## config.mk

```make
export PLATFORM = asap7
export DESIGN_NAME = bin_to_bcd
export DESIGN_NICKNAME = d
export VERILOG_FILES = /design/src/rtl/bin_to_bcd_pkg.sv /design/src/rtl/bcd_digit_adj.sv /design/src/rtl/bin_to_bcd.sv
export SDC_FILE = /design/constraint.sdc
export NUM_CORES = 1
export LEC_CHECK = 0
export BUFFER_PORTS_ARGS = -buffer_cell BUFx2_ASAP7_75t_R
export CORE_MARGIN = 1.2
export CORE_UTILIZATION = 45
export CORNER = TC
export CTS_CLUSTER_SIZE = 28
export DETAILED_ROUTE_END_ITERATION = 8
export PLACE_DENSITY = 0.69
export SLEW_MARGIN = 20
export SYNTH_ARGS = -nofsm -noshare
export SYNTH_HDL_FRONTEND = slang
export SYNTH_SLANG_ARGS = --single-unit
export TNS_END_PERCENT = 10
```

## constraint.sdc

```tcl
# times in ps, capacitances in fF
create_clock -name clk -period 260 [get_ports clk]
set_clock_uncertainty 10 [all_clocks]
set_input_delay 26 -clock clk [delete_from_list [all_inputs] [get_ports clk]]
set_output_delay 26 -clock clk [all_outputs]
set_load 0.5 [all_outputs]
```

## src/rtl/bin_to_bcd_pkg.sv

```systemverilog
// Shared types and default sizing for the binary-to-BCD converter.
package bin_to_bcd_pkg;

   localparam int unsigned DEF_WIDTH  = 16;
   localparam int unsigned DEF_DIGITS = 5;

   typedef enum logic {
      IDLE  = 1'b0,
      SHIFT = 1'b1
   } state_t;

endpackage : bin_to_bcd_pkg

```

## src/rtl/bcd_digit_adj.sv

```systemverilog
// One double-dabble correction cell: adds 3 to a BCD digit that is 5 or more,
// so that the following left shift carries correctly into the next digit.
module bcd_digit_adj (
   input  logic [3:0] d,
   output logic [3:0] q_c
);

   // Add-3 correction, pure combinational
   always_comb begin
      q_c = d;
      if (d >= 4'd5) q_c = d + 4'd3;
   end

endmodule : bcd_digit_adj

```

## src/rtl/bin_to_bcd.sv

```systemverilog
// Sequential binary-to-BCD converter (shift-add-3, one bit per clock).
// Optional feature: define BCD_SIGNED_INPUT_EN to treat bin_in as two's
// complement; the magnitude is converted and the sign reported on neg_out.
module bin_to_bcd
   import bin_to_bcd_pkg::*;
#(
   parameter int unsigned WIDTH  = DEF_WIDTH,
   parameter int unsigned DIGITS = DEF_DIGITS
) (
   input  logic                  clk,
   input  logic                  rst,
   input  logic                  clr,
   input  logic                  start,
   input  logic [WIDTH-1:0]      bin_in,
   output logic                  busy,
   output logic                  done,
   output logic [4*DIGITS-1:0]   bcd_out,
   output logic                  neg_out
);

   localparam int unsigned BCD_W = 4 * DIGITS;
   localparam int unsigned CNT_W = $clog2(WIDTH + 1);

   state_t             state, state_nxt;
   logic [BCD_W-1:0]   scratch, scratch_nxt;
   logic [BCD_W-1:0]   bcd_adj_c, scratch_shl_c;
   logic [BCD_W-1:0]   bcd_nxt;
   logic [WIDTH-1:0]   operand, operand_nxt;
   logic [WIDTH-1:0]   mag_c;
   logic [CNT_W-1:0]   cnt, cnt_nxt;
   logic               done_nxt;
   logic               last_bit_c;

`ifdef BCD_SIGNED_INPUT_EN
   logic neg_lat, neg_lat_nxt;
   logic neg_q, neg_nxt;

   // Magnitude of the two's complement input; the most-negative value wraps to itself,
   // which read as unsigned is exactly its magnitude
   assign mag_c   = bin_in[WIDTH-1] ? WIDTH'(-bin_in) : bin_in;
   assign neg_out = neg_q;
`else
   assign mag_c   = bin_in;
   assign neg_out = 1'b0;
`endif

   // One correction cell per BCD digit of the scratch register
   for (genvar g = 0; g < DIGITS; g++) begin : g_adj
      bcd_digit_adj u_adj (
         .d   (scratch[4*g +: 4]),
         .q_c (bcd_adj_c[4*g +: 4])
      );
   end

   assign scratch_shl_c = (bcd_adj_c << 1) | BCD_W'(operand[WIDTH-1]);
   assign last_bit_c    = (cnt == CNT_W'(1));
   assign busy          = (state == SHIFT);

   // State register
   always_ff @(posedge clk) begin
      if (rst) state <= IDLE;
      else     state <= state_nxt;
   end

   // Next-state logic; clear aborts any conversion
   always_comb begin
      state_nxt = state;
      if (clr) begin
         state_nxt = IDLE;
      end else begin
         case (state)
            IDLE:    if (start)      state_nxt = SHIFT;
            SHIFT:   if (last_bit_c) state_nxt = IDLE;
            default: state_nxt = IDLE;
         endcase
      end
   end

   // Datapath and output next values
   always_comb begin
      scratch_nxt = scratch;
      operand_nxt = operand;
      cnt_nxt     = cnt;
      bcd_nxt     = bcd_out;
      done_nxt    = 1'b0;
`ifdef BCD_SIGNED_INPUT_EN
      neg_lat_nxt = neg_lat;
      neg_nxt     = neg_q;
`endif
      if (clr) begin
         scratch_nxt = '0;
         operand_nxt = '0;
         cnt_nxt     = '0;
         bcd_nxt     = '0;
`ifdef BCD_SIGNED_INPUT_EN
         neg_lat_nxt = 1'b0;
         neg_nxt     = 1'b0;
`endif
      end else begin
         case (state)
            IDLE: begin
               if (start) begin
                  operand_nxt = mag_c;
                  scratch_nxt = '0;
                  cnt_nxt     = CNT_W'(WIDTH);
`ifdef BCD_SIGNED_INPUT_EN
                  neg_lat_nxt = bin_in[WIDTH-1];
`endif
               end
            end
            SHIFT: begin
               scratch_nxt = scratch_shl_c;
               operand_nxt = operand << 1;
               cnt_nxt     = cnt - CNT_W'(1);
               if (last_bit_c) begin
                  bcd_nxt  = scratch_shl_c;
                  done_nxt = 1'b1;
`ifdef BCD_SIGNED_INPUT_EN
                  neg_nxt  = neg_lat;
`endif
               end
            end
            default: ;
         endcase
      end
   end

   // Datapath and output registers
   always_ff @(posedge clk) begin
      if (rst) begin
         scratch <= '0;
         operand <= '0;
         cnt     <= '0;
         bcd_out <= '0;
         done    <= 1'b0;
`ifdef BCD_SIGNED_INPUT_EN
         neg_lat <= 1'b0;
         neg_q   <= 1'b0;
`endif
      end else begin
         scratch <= scratch_nxt;
         operand <= operand_nxt;
         cnt     <= cnt_nxt;
         bcd_out <= bcd_nxt;
         done    <= done_nxt;
`ifdef BCD_SIGNED_INPUT_EN
         neg_lat <= neg_lat_nxt;
         neg_q   <= neg_nxt;
`endif
      end
   end

endmodule : bin_to_bcd
```

==> results.cfg <==
[pwr]
irDropWorstVdd_v = 0.00446
power.leakage_nw = 50.1
p_per_area_nw_per_um2 = 11300

[timing]
post-route-period-util = 0.967
worst_pin_slew_ps = 71.4
setup_slack_ps = 8.62
hold_viol = 0
tns_ps = 0
layout_min_cycle_time_ps = 251
setup_viol = 0
rsz0062_at_grt = false
report.final.slew_viol_count = 0
relSlewSlack = 0.777
fmax_mhz = 3980

[clock_network]
clock_latency_ps = 64
cts_buffer_depth = 2
cts_inserted_buffers = 9
root_buffer = BUFx2
cts_tree = done
clock_sinks = 63
clk_pin_slew_ps = 36
htreeDepth = 3

[worst_hold_path]
hold_path_class = in -> reg

[finish]
num-nets-final = 439
areaGrowthSynthToFinish_pct = 18.5
drive_gt1_frac = 0.356
final_core_util = 0.546
fin_area_um2 = 55.1
diodes = 0
fillCellCount = 511
final_cell_count_no_fill = 498

[detailed_routing]
vias = 3249
wl_m3_um = 377
remaining_drc_errors = 0
dr_wl_m4_um = 58
wl_m2_um = 355
drtIter0Drc = 62
dr.max_layer_used = M5
wl_per_cell_um = 1.64
ant_nets = 0
dr.pass1.iters = 4
routed_via_density = 6.52
routed_wl_um = 818

[synth]
synthArstFlopShare = 0
synth_top_flop_cell = DFFHQNx1
ys_seq_area_frac = 0.395
synth-seq-cells = 63
yosys_warnings = 1
syn_area_um2 = 46.5
syn-num-nets = 377
netlist_instances = 357
synth_cell_types = 27
avgSynthCellArea_um2 = 0.130

[floorplanning]
core-area_um2 = 101
chipHeight_um = 12.6
rows = 37
die_w_um = 12.6
ios = 43
floorplan.initialDensity = 0.461
die_area_um2 = 158

[worst_setup_path]
crit_type = reg -> reg
cp_data_arrival_time_ps = 292
endpoint_kind = register
critical_path.max_fanout = 18
required_ps = 301
startpoint_type = register

[place]
gp_congestion = 0.543
dp_hpwl_um = 561
dp.cells = 459
dp_slack_ps = 17.3
io_buffers = 41
place_area_um2 = 50.9

[global_route]
grt_use_total = 0.0655
grt_pass1_vias = 3103
grt_pass1_wl_um = 1400
grt_max_degree = 39
overflow = 0

[status]
status = finished, final reports clean

[run]
maxCapViolations = 0
==> layout make-up <==
cell class,instances,area [um2],area share
clock buffer,15,2.26,0.0410
clock inverter,1,0.0729,0.00132
inverter,43,1.91,0.0347
multi-input combinational,226,24.2,0.439
sequential,63,18.4,0.334
tap,74,2.16,0.0392
tie,1,0.0437,0.000794
timing repair buffer,75,6.08,0.110
==> worst max-delay path: stages (launching register included) <==
cell and delay (ps):
DFFHQNx1 66, INVx3 16, AND4x1 43, BUFx4f 37
NAND3x2 22, OAI22x1 17, BUFx2 21
==> through the flow <==
| step | total power, mW | hold slack [ps] |
|---|---|---|
| after global routing | 0.639 | 0.169 |
| after global placement | 0.353 | 47.8 |
| after detailed placement | 0.353 | 47.8 |
| final | 0.622 | 4.35 |
| after CTS | 0.625 | 2.29 |
| after floorplan | 0.343 | 28.3 |
==> power by group <==
group | leakage (nW) | switching [mW] | internal (mW)
Clock | 3.18 | 0.109 | 0.167
Sequential | 13.8 | 0.00294 | 0.290
Combinational | 33.1 | 0.0287 | 0.0244
Total | 50.1 | 0.141 | 0.481
==> flip-flops by register name, indices dropped and copies added (netlist names) <==
| signal | count |
|---|---|
| bcd_out | 20 |
| scratch | 20 |
| operand | 16 |
| cnt | 5 |
| busy | 1 |
| done | 1 |
==> cell usage in the layout (no fill, tap or decap), drive strengths merged <==
cell type and instances:
AOI211 20, BUF 90, OAI21 4, NOR2 6, AND3 10, NAND2 44, DFFHQN 63, TIELO 1
NAND3 2, AOI21 11, INV 44, AND4 2, OA21 7, AND2 9, AO21 37, XNOR2 5
OA211 33, OR2 3, OAI22 5, OR3 24, OR4 4
==> cells in the mapped netlist, types with 2 or more instances <==
master / count / area share
NOR2x1: 6 / 0.011
AND2x2: 8 / 0.015
OR2x2: 3 / 0.0056
INVx1: 42 / 0.040
OR3x1: 24 / 0.045
OA21x2: 7 / 0.015
NAND2x1: 43 / 0.081
OAI22x1: 5 / 0.016
OAI21x1: 4 / 0.010
AO21x1: 37 / 0.070
BUFx6f: 3 / 0.0094
OR4x1: 4 / 0.0088
XNOR2x2: 5 / 0.017
OA211x2: 33 / 0.083
DFFHQNx1: 63 / 0.40
AND3x1: 10 / 0.019
AOI21x1: 11 / 0.028
BUFx2: 20 / 0.031
AND4x1: 2 / 0.0044
AOI211x1: 20 / 0.075
==> metal layers <==
layer / GRT usage / vias up
M2: 0.155 / 1733
M6: 0 / 0
M1: - / 1351
M7: 0 / -
M4: 0.0187 / 31
M5: 0.0235 / 0
M3: 0.123 / 134
==> kinds of logic after synthesis <==
| group | share of synthesized area |
|---|---|
| AOI/OAI and AO/OA | 0.297 |
| buffers and inverters | 0.0838 |
| other | 0.000941 |
| DFF | 0.395 |
| and+or+nand+nor | 0.206 |
| xor gates and xnor gates | 0.0173 |
==> path summary, 6_finish.rpt <==
path,start,to,slack [ps],cells after the start
hold reg to reg,operand[14]$_SDFFE_PP0P_,operand[15]$_SDFFE_PP0P_,41,1
setup / recovery,busy$_SDFF_PP0_,bcd_out[12]$_SDFFE_PP0P_,9,6
hold / removal,bin_in[15],operand[15]$_SDFFE_PP0P_,4,5
setup reg to reg,busy$_SDFF_PP0_,bcd_out[12]$_SDFFE_PP0P_,9,6
==> what timing repair did <==
action	4_1_cts	5_1_grt
pin swaps	0	0
hold buffers	22	0
setup buffers	1	0
endpoints found under the hold margin	23	0
gates resized for setup	3	3
setup endpoints to repair	1	1
cloned	0	0
Note: power is estimated with default switching activity, not from simulation.
